===== src/rtl/cpu_pkg.sv =====
// rtl/cpu_pkg.sv - shared pipeline-control types and defaults
// Purpose: FSM state encoding for pipe_ctrl and the default stage count.
// Ports: none (package).
package cpu_pkg;

    localparam int STAGE_NUM_DEF = 5;

    typedef enum logic [1:0] {
        RUN        = 2'd0,
        REDIR_WAIT = 2'd1,
        DRAIN      = 2'd2,
        HALTED     = 2'd3
    } pipe_ctrl_state_e;

endpackage


===== src/rtl/pipe_ctrl_prio.sv =====
// rtl/pipe_ctrl_prio.sv - highest-index hazard resolution
// Purpose: finds the highest-index asserted hazard and produces its one-hot
//          bubble position and a thermometer stall mask covering it and all
//          younger (lower-index) stages.
// Ports:
//   hazard  in  N  per-stage hazard requests
//   onehot  out N  single bit at the winning hazard (0 if none)
//   mask    out N  bits [i:0] set for winning index i (0 if none)
module pipe_ctrl_prio #(
    parameter int N = 5
) (
    input  logic [N-1:0] hazard,
    output logic [N-1:0] onehot,
    output logic [N-1:0] mask
);

    always_comb begin
        onehot = '0;
        // Ascending scan: the last hit written is the highest index.
        for (int i = 0; i < N; i++) begin
            if (hazard[i]) begin
                onehot    = '0;
                onehot[i] = 1'b1;
            end
        end
    end

    always_comb begin
        logic acc;
        acc  = 1'b0;
        mask = '0;
        // Sweep from the oldest stage down so every stage at or below the
        // winner picks up the stall.
        for (int i = N - 1; i >= 0; i--) begin
            acc     = acc | onehot[i];
            mask[i] = acc;
        end
    end

endmodule


===== src/rtl/pipe_ctrl.sv =====
// rtl/pipe_ctrl.sv - pipeline stall/flush/redirect/halt controller
// Purpose: merges hazards, redirects and halt requests into per-stage stall,
//          flush and flush_force controls; optional performance counters are
//          built when PIPE_CTRL_PERF_EN is defined (otherwise tied to 0).
// Ports:
//   clk, rstn                  clock, asynchronous active-low reset
//   inst_valid, hazard         per-stage valid and hazard request
//   redirect_valid/_stage/_trap, redirect_ack   redirect handshake
//   fetch_ready                fetch accepts a new PC
//   halt_req, halt_ack         halt handshake (halt_ack registered)
//   stall, flush, flush_force  per-stage controls (combinational)
//   perf_clr, stall_cnt, redir_cnt  performance counters
module pipe_ctrl
    import cpu_pkg::*;
#(
    parameter int STAGE_NUM = STAGE_NUM_DEF,
    parameter int CNT_WIDTH = 32,
    localparam int SW = $clog2(STAGE_NUM)
) (
    input  logic                 clk,
    input  logic                 rstn,
    input  logic [STAGE_NUM-1:0] inst_valid,
    input  logic [STAGE_NUM-1:0] hazard,
    input  logic                 redirect_valid,
    input  logic [SW-1:0]        redirect_stage,
    input  logic                 redirect_trap,
    output logic                 redirect_ack,
    input  logic                 fetch_ready,
    input  logic                 halt_req,
    output logic                 halt_ack,
    output logic [STAGE_NUM-1:0] stall,
    output logic [STAGE_NUM-1:0] flush,
    output logic [STAGE_NUM-1:0] flush_force,
    input  logic                 perf_clr,
    output logic [CNT_WIDTH-1:0] stall_cnt,
    output logic [CNT_WIDTH-1:0] redir_cnt
);

    pipe_ctrl_state_e state_q, state_d;
    logic [STAGE_NUM-1:0] hz_onehot, hz_mask;
    logic [STAGE_NUM-1:0] redir_ff, trap_flush;
    logic                 redir_acc;
    logic                 drained;

    pipe_ctrl_prio #(.N(STAGE_NUM)) u_prio (
        .hazard (hazard),
        .onehot (hz_onehot),
        .mask   (hz_mask)
    );

    assign redir_acc    = redirect_valid && (state_q != HALTED);
    assign redirect_ack = redir_acc;
    // Fetch stage holds no committed work, so only older stages gate the drain.
    assign drained      = (inst_valid[STAGE_NUM-1:1] == '0);

    // Redirect from stage k kills everything younger than k; an out-of-range
    // stage number kills the whole pipe. A trap also kills stage k itself.
    always_comb begin
        redir_ff   = '0;
        trap_flush = '0;
        for (int i = 0; i < STAGE_NUM; i++) begin
            redir_ff[i]   = redir_acc &&
                            ((int'(redirect_stage) >= STAGE_NUM) || (i < int'(redirect_stage)));
            trap_flush[i] = redir_acc && redirect_trap && (int'(redirect_stage) == i);
        end
    end

    always_ff @(posedge clk or negedge rstn) begin
        if (!rstn) begin
            state_q  <= RUN;
            halt_ack <= 1'b0;
        end else begin
            state_q  <= state_d;
            halt_ack <= (state_d == HALTED);
        end
    end

    always_comb begin
        state_d = state_q;
        unique case (state_q)
            RUN: begin
                if (redir_acc)     state_d = fetch_ready ? RUN : REDIR_WAIT;
                else if (halt_req) state_d = DRAIN;
            end
            REDIR_WAIT: begin
                if (redir_acc)        state_d = fetch_ready ? RUN : REDIR_WAIT;
                else if (fetch_ready) state_d = RUN;
            end
            DRAIN: begin
                if (!halt_req)      state_d = RUN;
                else if (redir_acc) state_d = DRAIN;
                else if (drained)   state_d = HALTED;
            end
            HALTED: begin
                if (!halt_req) state_d = RUN;
            end
            default: state_d = RUN;
        endcase
    end

    always_comb begin
        stall       = hz_mask;
        flush       = hz_onehot | trap_flush;
        flush_force = redir_ff;
        unique case (state_q)
            RUN: ;
            REDIR_WAIT: flush_force[0] = 1'b1;
            DRAIN: begin
                stall[0] = 1'b1;
                flush[0] = 1'b1;
            end
            HALTED: begin
                stall       = '1;
                flush       = '0;
                flush_force = '0;
            end
            default: ;
        endcase
        flush = flush | flush_force;
    end

`ifdef PIPE_CTRL_PERF_EN
    logic [CNT_WIDTH-1:0] stall_cnt_q, redir_cnt_q;

    always_ff @(posedge clk or negedge rstn) begin
        if (!rstn) begin
            stall_cnt_q <= '0;
            redir_cnt_q <= '0;
        end else if (perf_clr) begin
            stall_cnt_q <= '0;
            redir_cnt_q <= '0;
        end else begin
            if (stall[0] && (stall_cnt_q != '1)) stall_cnt_q <= stall_cnt_q + CNT_WIDTH'(1);
            if (redir_acc && (redir_cnt_q != '1)) redir_cnt_q <= redir_cnt_q + CNT_WIDTH'(1);
        end
    end

    assign stall_cnt = stall_cnt_q;
    assign redir_cnt = redir_cnt_q;
`else
    logic unused_perf;
    assign unused_perf = perf_clr;
    assign stall_cnt   = '0;
    assign redir_cnt   = '0;
`endif

    logic unused_iv0;
    assign unused_iv0 = inst_valid[0];

endmodule


===== config.mk =====
export PLATFORM = ihp-sg13g2
export DESIGN_NAME = pipe_ctrl
export DESIGN_NICKNAME = d
export VERILOG_FILES = /design/src/rtl/cpu_pkg.sv /design/src/rtl/pipe_ctrl_prio.sv /design/src/rtl/pipe_ctrl.sv
export SDC_FILE = /design/constraint.sdc
export NUM_CORES = 1
export LEC_CHECK = 0
export BUFFER_PORTS_ARGS = -buffer_cell sg13g2_buf_2
export CAP_MARGIN = 30
export CORE_AREA = 24 24 87 90
export CTS_CLUSTER_DIAMETER = 30
export CTS_CLUSTER_SIZE = 5
export DETAILED_ROUTE_END_ITERATION = 6
export DIE_AREA = 0 0 111 114
export GPL_ROUTABILITY_DRIVEN = 1
export PLACE_DENSITY = 0.8
export SETUP_SLACK_MARGIN = 0.02
export SYNTH_ARGS = -nofsm -noshare
export SYNTH_HDL_FRONTEND = slang
export SYNTH_SLANG_ARGS = --single-unit

===== constraint.sdc =====
create_clock -name clk -period 1.15 [get_ports clk]
set_clock_uncertainty 0.05 [all_clocks]
set_input_delay 0.23 -clock clk [delete_from_list [all_inputs] [get_ports clk]]
set_output_delay 0.23 -clock clk [all_outputs]
set_load 0.02 [all_outputs]

Word level (Yosys, flattened, before mapping)
Cells that the tools add are included.
Storage, ports and cells
  bits in registers: 3
  latch bits: 0
  bits in writable memories: 0
  ROM bits: 0
  input port bits: 20
  output and inout bits: 81
  word-level logic and storage cells: 65
  memories: 0
Operators by class
  add/subtract/negate cells: 0
  multiply operators: 0
  divide/modulo/power cells: 0
  magnitude comparators: 6
  equality and inequality tests: 9
  shift operators: 0
  mux-type cells: 21
  bitwise logic cells: 6
  reduce and logical (&&, ||, !) cells: 21
Operators by type and width (count)
  two-way mux 5 bit: 4
  two-way mux 2 bit: 8
  logical AND 1 bit: 12
  two-way mux 4 bit: 3
  bitwise OR 5 bit: 2
  equality test 3 bit, second input constant: 3
  case mux 2 bit (4 select lines): 1
  equality test 2 bit, second input constant: 3
  < comparator 1 x 3 -> 1 bit, first input constant: 2
  < comparator 2 x 3 -> 1 bit, first input constant: 2
  logical OR 1 bit: 5
  logical NOT 4 bit: 1
  bitwise OR 1 bit: 4
  case mux 1 bit (2 select lines): 2
  equality test 3 x 2 -> 1 bit, second input constant: 1
  greater-or-equal comparator 3 bit, second input constant: 1
  logical NOT 3 bit: 1
  < comparator 3 bit, first input constant: 1
  two-way mux 1 bit: 3
  equality test 2 x 1 -> 1 bit, second input constant: 1
  logical NOT 2 bit: 1
  != test 2 bit, second input constant: 1
  OR reduction 2 bit: 1

Depth between registers and ports, before layout
Gate-level depths: netlist of the first run.
  word-level depth: 10
  mapped depth: 3
  mapped depth without buffers: 3

Modules after synthesis
Synthesis of the first run repeated with hierarchy kept, for this count alone.
Unflattened totals
  cells, all modules: 127
  area total of the unflattened synthesis: 1183.0 um2
By module, submodules not included
  pipe_ctrl: times used 1, cells each 114, area each 1068.7 um2, sequential area each 147.0 um2
  pipe_ctrl_prio: times used 1, cells each 13, area each 114.3 um2, sequential area each 0.0 um2

Least setup slack after synthesis of the first run
Ideal clock, no wire load.
  path type: reg-to-output
  start: register state_q[1]
  end: output stall[1]
  arrival: 0.717 ns
  required time: 0.870 ns
  path slack: 0.153 ns
  stages on the path, launching flop included: 4
  path buffers: 0
  path through: dfrbpq_1 nand2_1 nand3_1 or2_1
Between the ends
  longest elaborated chain between the ends: 2
RTL lines
  from (decl): line pipe_ctrl.sv:39  | pipe_ctrl_state_e state_q, state_d;
  from (signal assigned): line pipe_ctrl.sv:73  | state_q <= state_d;
  equality test 2 bit: line pipe_ctrl.sv:105  | unique case (state_q)
  two-way mux 4 bit: line pipe_ctrl.sv:105
  to (decl): line pipe_ctrl.sv:31  | output logic [STAGE_NUM-1:0] stall,
Every way passes these cells.

Worst setup path after layout of the first run
  start: input redirect_trap
  end: output flush[0]
Between the ends
  longest elaborated chain between the ends: 5
RTL lines
  from (decl): line pipe_ctrl.sv:26  | input logic redirect_trap,
  logical AND 1 bit (2 in series): line pipe_ctrl.sv:64  | trap_flush[i] = redir_acc && redirect_trap && (int'(redirect_stage) == i);
  bitwise OR 5 bit: line pipe_ctrl.sv:103  | flush = hz_onehot | trap_flush;
  case mux 1 bit (2 select lines): line pipe_ctrl.sv:105
  bitwise OR 5 bit: line pipe_ctrl.sv:119  | flush = flush | flush_force;
  to (decl): line pipe_ctrl.sv:32  | output logic [STAGE_NUM-1:0] flush,
Every way passes these cells.

==> results.yml, run 1 <==
cts:
  clock_latency_ns: 0.14
  ctsHoldBuffers: 0
  h-tree-depth: 1
  post-cts-setup-buffers: 0
  cts_inserted_buffers: 3
  clkTransAtPathRegs_ns: 0.03
  cts_tree: "built"
  cts.sinks: 3
  cts_resized: 0
  clockBufferDepth: 2
  clockRootBuffer: "buf_2"
place:
  io_buffers: 34
  numPlacedInstances: 160
  place_congestion: 0.591
  hpwl_um: 4000
  pre_cts_ws_ns: 0.0336
worst_hold_path:
  hold_path_end: "state_q[1]$_DFF_PN0_"
  hp-start: "halt_req"
  hold_depth: 3
  hold_class: "in2reg"
route:
  postRouteWirelength_um: 4460
  viasPerCell: 4.06
  firstDrtPassIters: 4
  drtIter0Drc: 30
  wl_per_cell_um: 27.2
  drc_errors: 0
  ant_nets: 0
  via_count: 666
logic_synthesis:
  ys_ff_latch: 3
  netlist_instances: 123
  ys_seq_area_frac: 0.134
  syn_area_um2: 1090
  avgSynthCellArea_um2: 8.89
  ys_types: 20
  ys_warn_count: 1
setup_path:
  slowest_stage: "or4_1"
  critPathCaptureType: "primary output"
  path_cells: "buf_16, or4_1, a221oi_1, nor2_1, buf_2"
  arrival_ns: 0.80
  path_buf_inv: 2
  cp_top_family: "simple AND/OR/NAND/NOR gates"
  reg2regPathDepth: 3
  cp.required_ns: 0.87
  r2r_start: "state_q[1]$_DFF_PN0_"
  reg2reg_slack_ns: 0.46
  path_max_fanout: 5
  r2r_end: "state_q[0]$_DFF_PN0_"
  max_stage_delay_ns: 0.20
  worstSetupPathType: "in2out"
  start_kind: "input pin"
sta:
  relSlewSlack: 0.938
  setup_viol: 0
  fanout_violations: 0
  drv_slew: 0
  hold_viol: 0
  tightest_slew_ns: 0.155
  min_period_over_period: 0.943
  max_freq_ghz: 0.922
  tns_ns: 0
  rsz0062_at_grt: "no"
  worst_slack_ns: 0.0656
  min_period_ns: 1.08
pwr:
  peakVddDrop_mv: 1.37
  leakage_nw: 139
  power_density_nw_per_um2: 327
finish:
  final_cell_mix: "tielo (64), buf_2 (34), nor2_1 (7), inv_1 (7), a21oi_1 (6)"
  seqCellArea_um2: 147
  multiInputGateArea_um2: 461
  layout-drive-gt1-share: 0.256
  nets: 185
  layout_commonest_cell: "tielo"
  antenna_cells: 0
  final_cells: 164
  area_growth_pct: 40.8
  final_util: 0.405
  fill_cells: 288
die:
  start_util: 0.288
  die_h_um: 114
  taps: 0
  core_um2: 3800
  num_rows: 16
  die_w_um: 111
  die_area_um2: 12700
  design.portCount: 101
outcome:
  status: "completed"
grt:
  grtUsageTotal: 0.0459
  antenna_found_initial: 0
  grt_pass1_vias: 670
  grt_overflow: 0
  grt_max_degree: 7
  grt_pass1_wl_um: 5880
job:
  drv_cap: 0
final cells by class:
type	count	area share
tie cells	64	0.302
multi-input cells	49	0.299
repair buffers	38	0.261
flip-flops and latches	3	0.0954
inverters	6	0.0212
clock buffers	3	0.0177
clock inverters	1	0.00353
stage by stage:
stage               hold WS (ns)  power (W)  cell area (um^2)
floorplan                  0.265   0.000354              1550
global placement           0.339   0.000386              1420
detailed placement         0.339   0.000389              1420
CTS                        0.193   0.000479              1460
global route               0.198   0.000541              1540
finish                     0.197   0.000503              1540
state kept, by name, summed over array words and instances (netlist names):
name      cells
state_q       2
halt_ack      1
worst reg2reg max path, delay by kind of cell, from the launching register on:
| family | cells | stage delay [ns] |
|---|---|---|
| AO/OA/AOI/OAI | 1 | 0.07 |
| buffers and inverters | 1 | 0.13 |
| flip-flops | 1 | 0.23 |
| AND/OR/NAND/NOR | 1 | 0.08 |
report_power, final:
| group | switching [W] | total (W) | internal [W] |
|---|---|---|---|
| Sequential | 0.00000564 | 0.000157 | 0.000151 |
| Combinational | 0.000184 | 0.000258 | 0.0000739 |
| Clock | 0.0000346 | 0.0000882 | 0.0000534 |
| Total | 0.000224 | 0.000503 | 0.000279 |
routing by layer:
metal | routed length, um | GRT usage | vias to the layer above
Metal4 | 64 | 0 | 0
Metal1 | - | - | 356
Metal3 | 2160 | 0.0787 | 12
Metal2 | 2240 | 0.108 | 298
Metal5 | 0 | 0 | -
cells in the mapped netlist, drive strengths merged:
master  instances  area share
nand4           1       0.010
nor4            1       0.010
a221oi          1       0.013
nor2b           1      0.0083
inv             6       0.030
tielo           1      0.0066
nand2           7       0.046
nor3            3       0.025
dfrbpq          3        0.13
and2            3       0.025
or2             5       0.043
or4             1       0.013
o21ai           5       0.041
buf            64        0.42
a22oi           3       0.030
nor2            8       0.056
a21oi           6       0.050
nand3           4       0.033
kinds of logic (layout without fill, tap and decap cells):
| logic type | count (synthesis) | in the layout | share of synthesized area |
|---|---|---|---|
| buffers and inverters | 70 | 48 | 0.454 |
| and+or+nand+nor | 34 | 34 | 0.270 |
| other | 1 | 64 | 0.00663 |
| DFF | 3 | 3 | 0.134 |
| AOI/OAI and AO/OA | 15 | 15 | 0.134 |
how the worst max path moves through the flow:
stage	endpoint	cells past startpoint	from	slack (ns)
final	flush[0]	5	redirect_trap	0.07
after global routing	flush[1]	4	state_q[1]$_DFF_PN0_	0.004
after CTS	flush[1]	4	state_q[1]$_DFF_PN0_	0.02
after detailed placement	flush[0]	5	redirect_stage[1]	0.03
after global placement	flush[0]	5	redirect_stage[1]	0.03
after floorplan	stall[1]	3	state_q[1]$_DFF_PN0_	0.15
(Power assumes the default switching activity.)
==> run 2, diff against run 1 <==
CORE_AREA = 18 18 81 84   (was 24 24 87 90)
DIE_AREA = 0 0 99 102   (was 0 0 111 114)
==> run 2 against run 1 <==
  * Register-to-register slack hardly changed
  * Global-route usage about the same
  * Cell area is 0.47% lower
  * Largest power group unchanged
==> results.yml, run 2 (synthesis gave the netlist of run 1 again) <==
die:
  design.portCount: 101
  die_w_um: 99
  core_um2: 4010
  die_area_um2: 10100
  num_rows: 17
  taps: 0
  die_h_um: 102
  start_util: 0.273
finish:
  nets: 186
  antenna_cells: 0
  final_area_um2: 1530
  layout_commonest_cell: "tielo"
  regMostFlops: "state_q"
  layout-drive-gt1-share: 0.279
  largest_register_ff_count: 2
  fill_cells: 291
  seqCellArea_um2: 147
  multiInputGateArea_um2: 463
  top_regs: "state_q: 2 flops, halt_ack: 1 flops"
  final_cells: 165
  area_growth_pct: 40.1
  final_cell_mix: "tielo (64), buf_2 (37), nor2_1 (7), inv_1 (7), a21oi_1 (6)"
pwr:
  power.internal_w: 0.000278
  leakage_nw: 156
  seqPwrFrac: 0.311
  clock_power_share: 0.175
  swShare: 0.437
  p_comb_frac: 0.514
  power_switching_w: 0.000217
  power_density_nw_per_um2: 323
  peakVddDrop_mv: 1.17
route:
  firstDrtPassIters: 4
  via_count: 617
  drc_errors: 0
  viasPerCell: 3.74
  postRouteWirelength_um: 3640
  wl_per_cell_um: 22.1
  ant_nets: 0
  drtIter0Drc: 35
sta:
  setup_viol: 0
  tightest_slew_ns: 0.148
  tns_ns: 0
  rsz0062_at_grt: "yes"
  fanout_violations: 0
  hold_viol: 0
  min_period_over_period: 0.944
  drv_slew: 0
  relSlewSlack: 0.941
  min_period_ns: 1.09
  max_freq_ghz: 0.921
grt:
  grt_max_degree: 8
  grt_overflow: 0
  grtUsageTotal: 0.0454
  antenna_found_initial: 0
  grt_pass1_wl_um: 4870
  grt_pass1_vias: 653
setup_path:
  worstSetupPathType: "in2out"
  start_kind: "input pin"
  critPathCaptureType: "primary output"
  reg2reg_slack_ns: 0.46
  cp.required_ns: 0.87
  max_stage_delay_ns: 0.20
  path_cells: "buf_8, or4_1, a221oi_1, nor2_1, buf_2"
  path_max_fanout: 5
  arrival_ns: 0.81
  slowest_stage: "or4_1"
cts:
  clock_latency_ns: 0.13
  h-tree-depth: 1
  clkTransAtPathRegs_ns: 0.03
  cts_tree: "built"
  clockRootBuffer: "buf_2"
  cts.sinks: 3
  cts_resized: 0
  ctsHoldBuffers: 0
  cts_inserted_buffers: 3
  post-cts-setup-buffers: 0
  clockBufferDepth: 2
place:
  place_area_um2: 1430
  io_buffers: 34
  hpwl_um: 3290
  place_congestion: 0.589
  numPlacedInstances: 161
job:
  drv_cap: 0
worst_hold_path:
  hold_class: "in2reg"
outcome:
  status: "completed"
[run 2: area by class of cell]
type	count	share of cell area
multi-input combinational	49	0.302
clock inverter	1	0.00355
timing repair buffer	39	0.257
clock buffer	3	0.0178
tie	64	0.303
inverter	6	0.0213
sequential	3	0.0959
[run 2: final timing paths]
| kind | startpoint | to | cells past startpoint |
|---|---|---|---|
| max in group asynchronous | rstn | state_q[1]$_DFF_PN0_ | 1 |
| min in group asynchronous | rstn | halt_ack$_DFF_PN0_ | 1 |
| max | redirect_stage[2] | flush[0] | 5 |
| min reg2reg | state_q[0]$_DFF_PN0_ | halt_ack$_DFF_PN0_ | 3 |
| min | halt_req | state_q[1]$_DFF_PN0_ | 3 |
| max reg2reg | state_q[1]$_DFF_PN0_ | state_q[0]$_DFF_PN0_ | 4 |
[run 2: worst max-delay path: cells and delay by family]
kind                   cells  cell delay, ns
and+or+nand+nor            2            0.26
buffers and inverters      2            0.16
AOI/OAI and AO/OA          1            0.14
[run 2: through the flow]
| stage | setup WS, ns | utilization | total power (W) | hold WS (ns) |
|---|---|---|---|---|
| detailed placement | 0.0421 | 0.357 | 0.000387 | 0.342 |
| global placement | 0.0373 | 0.357 | 0.000386 | 0.339 |
| CTS | 0.0396 | 0.366 | 0.000476 | 0.198 |
| floorplan | 0.153 | - | 0.000354 | 0.265 |
| global route | 0.0178 | 0.382 | 0.000530 | 0.198 |
| finish | 0.0644 | 0.382 | 0.000495 | 0.202 |
[run 2: layer usage]
layer	share of wire	routed length [um]	GRT usage	vias to the layer above
Metal1	-	-	-	354
Metal2	0.52	1900	0.113	255
Metal3	0.47	1720	0.0721	8
Metal4	0.0055	20	0	0
Metal5	0	0	0	-
[run 2: power groups by stage]
stage               logic, W  registers [W]  clock network, W
global route        0.000277       0.000155         0.0000982
finish              0.000255       0.000154         0.0000865
global placement    0.000232       0.000154                 0
CTS                 0.000233       0.000153         0.0000892
detailed placement  0.000233       0.000155                 0
floorplan           0.000194       0.000159                 0
==> run 3, diff against run 2 <==
ABC_AREA = 1   (was unset)
==> run 3 against run 2 <==
  * Utilization grew 1.1 points
  * Synthesized cell count up 7.3%
  * Sequential share of layout area about the same
  * Critical path depth increased by 2
  * Setup slack lost 0.045 ns
==> results.yml, run 3 <==
sta:
  tightest_slew_ns: 0.174
  rsz0062_at_grt: "yes"
  hold_viol: 0
  worst_slack_ns: 0.0195
  relSlewSlack: 0.931
  min_period_ns: 1.13
  fanout_violations: 0
  setup_viol: 0
  drv_slew: 0
  tns_ns: 0
  holdWs_ns: 0.183
  max_freq_ghz: 0.885
  min_period_over_period: 0.983
die:
  start_util: 0.275
  num_rows: 17
  core_um2: 4010
  design.portCount: 101
  die_area_um2: 10100
  taps: 0
  die_w_um: 99
  die_h_um: 102
logic_synthesis:
  synth.largest_area_cell: "buf_1"
  ys_top_cells_by_area: "buf_1 (42%), dfrbpq_1 (13%), nand2_1 (13%), nor2_1 (7.2%), inv_1 (6.4%)"
  ys_ff_latch: 3
  syn_area_um2: 1100
  synthFlopType: "dfrbpq_1"
  netlist_instances: 132
  avgSynthCellArea_um2: 8.36
  ys_warn_count: 1
  ys_seq_area_frac: 0.133
  synthDominantCellAreaShare: 0.421
  synth_common_cells: "buf_1 (64), nand2_1 (20), inv_1 (13)"
  ys_types: 14
  synth_most_common_cell: "buf_1"
outcome:
  status: "completed"
route:
  wl_per_cell_um: 19.4
  ant_nets: 0
  drtIter0Drc: 45
  postRouteWirelength_um: 3520
  viasPerCell: 3.48
  firstDrtPassIters: 4
  drc_errors: 0
  via_count: 629
cts:
  cts.sinks: 3
  clock_latency_ns: 0.13
  clockBufferDepth: 2
  cts_tree: "built"
  clockRootBuffer: "buf_2"
  cts_inserted_buffers: 3
  h-tree-depth: 1
  clkTransAtPathRegs_ns: 0.03
finish:
  antenna_cells: 0
  layout_commonest_cell: "tielo"
  final_area_um2: 1580
  area_growth_pct: 43.1
  largest_register_ff_count: 2
  regMostFlops: "state_q"
  nets: 202
  top_regs: "state_q: 2 flops, halt_ack: 1 flops"
  layout-drive-gt1-share: 0.271
  final_cell_mix: "tielo (64), buf_2 (36), nand2_1 (20)"
  final_util: 0.394
setup_path:
  cp.required_ns: 0.87
  max_stage_delay_ns: 0.18
  start_kind: "register"
  critPathCaptureType: "primary output"
  slowest_stage: "dfrbpq_2"
  path_cells: "nand2_2, nand2_2, buf_1, nor2_2, nand2b_1, nand3_1, buf_2"
  path_max_fanout: 4
  arrival_ns: 0.85
  path_common_cell: "nand2_2"
  worstSetupPathType: "reg2out"
grt:
  grt_pass1_wl_um: 4690
  grt_pass1_vias: 660
  grt_overflow: 0
  grt_max_degree: 6
  grtUsageTotal: 0.0439
  antenna_found_initial: 0
job:
  drv_cap: 0
worst_hold_path:
  hold_class: "in2reg"
place:
  pre_cts_ws_ns: 0.0369
  place_area_um2: 1400
  place_congestion: 0.565
  io_buffers: 34
  hpwl_um: 3140
pwr:
  peakVddDrop_mv: 3.76
  power_density_nw_per_um2: 314
  leakage_nw: 151
[run 3: changes by cell type after synthesis, sizes merged, moves of 2 or more]
cell / change
a21oi: -4
a22oi: -3
inv: +7
nand2: +15
nand2b: +3
nor2: +3
nor3: -2
o21ai: -2
or2: -5
[run 3: through the flow]
stage | power (W) | cells
after floorplan | 0.000353 | 195
after CTS | 0.000469 | 175
after global routing | 0.000532 | 181
after global placement | 0.000372 | 165
final | 0.000495 | 181
after detailed placement | 0.000373 | 165
[run 3: cell type report]
class,count,area [um^2]
Multi-Input combinational cell,51,430
Clock inverter,1,5.44
Clock buffer,3,27.2
Tie cell,64,464
Fill cell,295,2430
Inverter,13,74.4
Timing Repair Buffer,46,426
Sequential cell,3,151
[run 3: cell families after synthesis]
family          count (synthesis)  share of synthesized area
simple gates                   46                      0.334
other cells                     1                    0.00658
buf+inv                        77                      0.485
flops                           3                      0.133
compound gates                  5                     0.0411
[run 3: timing repair]
item                                    CTS  global route
hold buffers                              0             0
endpoints found under the setup margin    6             8
pin swaps                                 2             2
gates resized for setup                   2             8
setup buffers                             6             7
[run 3: metal layers]
layer   track usage  vias up  wire length, um
Metal2        0.111      258             1940
Metal5            0        -                0
Metal3       0.0687        4             1570
Metal4            0        0                4
Metal1            -      367                -
[run 3: worst max-delay path: cells and delay by family, from the launching register on]
family,cells,cell delay [ns]
DFF,1,0.18
and+or+nand+nor,5,0.34
buffers and inverters,2,0.19
[run 3: final timing paths]
check	startpoint	end	slack [ns]	cells past startpoint
worst min register to register	state_q[1]$_DFF_PN0_	halt_ack$_DFF_PN0_	0.38	5
worst max register to register	state_q[0]$_DFF_PN0_	state_q[1]$_DFF_PN0_	0.45	5
min in group asynchronous	rstn	state_q[0]$_DFF_PN0_	0.23	1
worst min-delay path	fetch_ready	state_q[0]$_DFF_PN0_	0.18	2
max in group asynchronous	rstn	state_q[1]$_DFF_PN0_	0.80	1
worst max-delay path	state_q[0]$_DFF_PN0_	flush[2]	0.02	7
[run 3: report_power, final]
group,switching (W),internal (W)
Clock,0.0000323,0.0000534
Sequential,0.00000244,0.000152
Combinational,0.000180,0.0000745
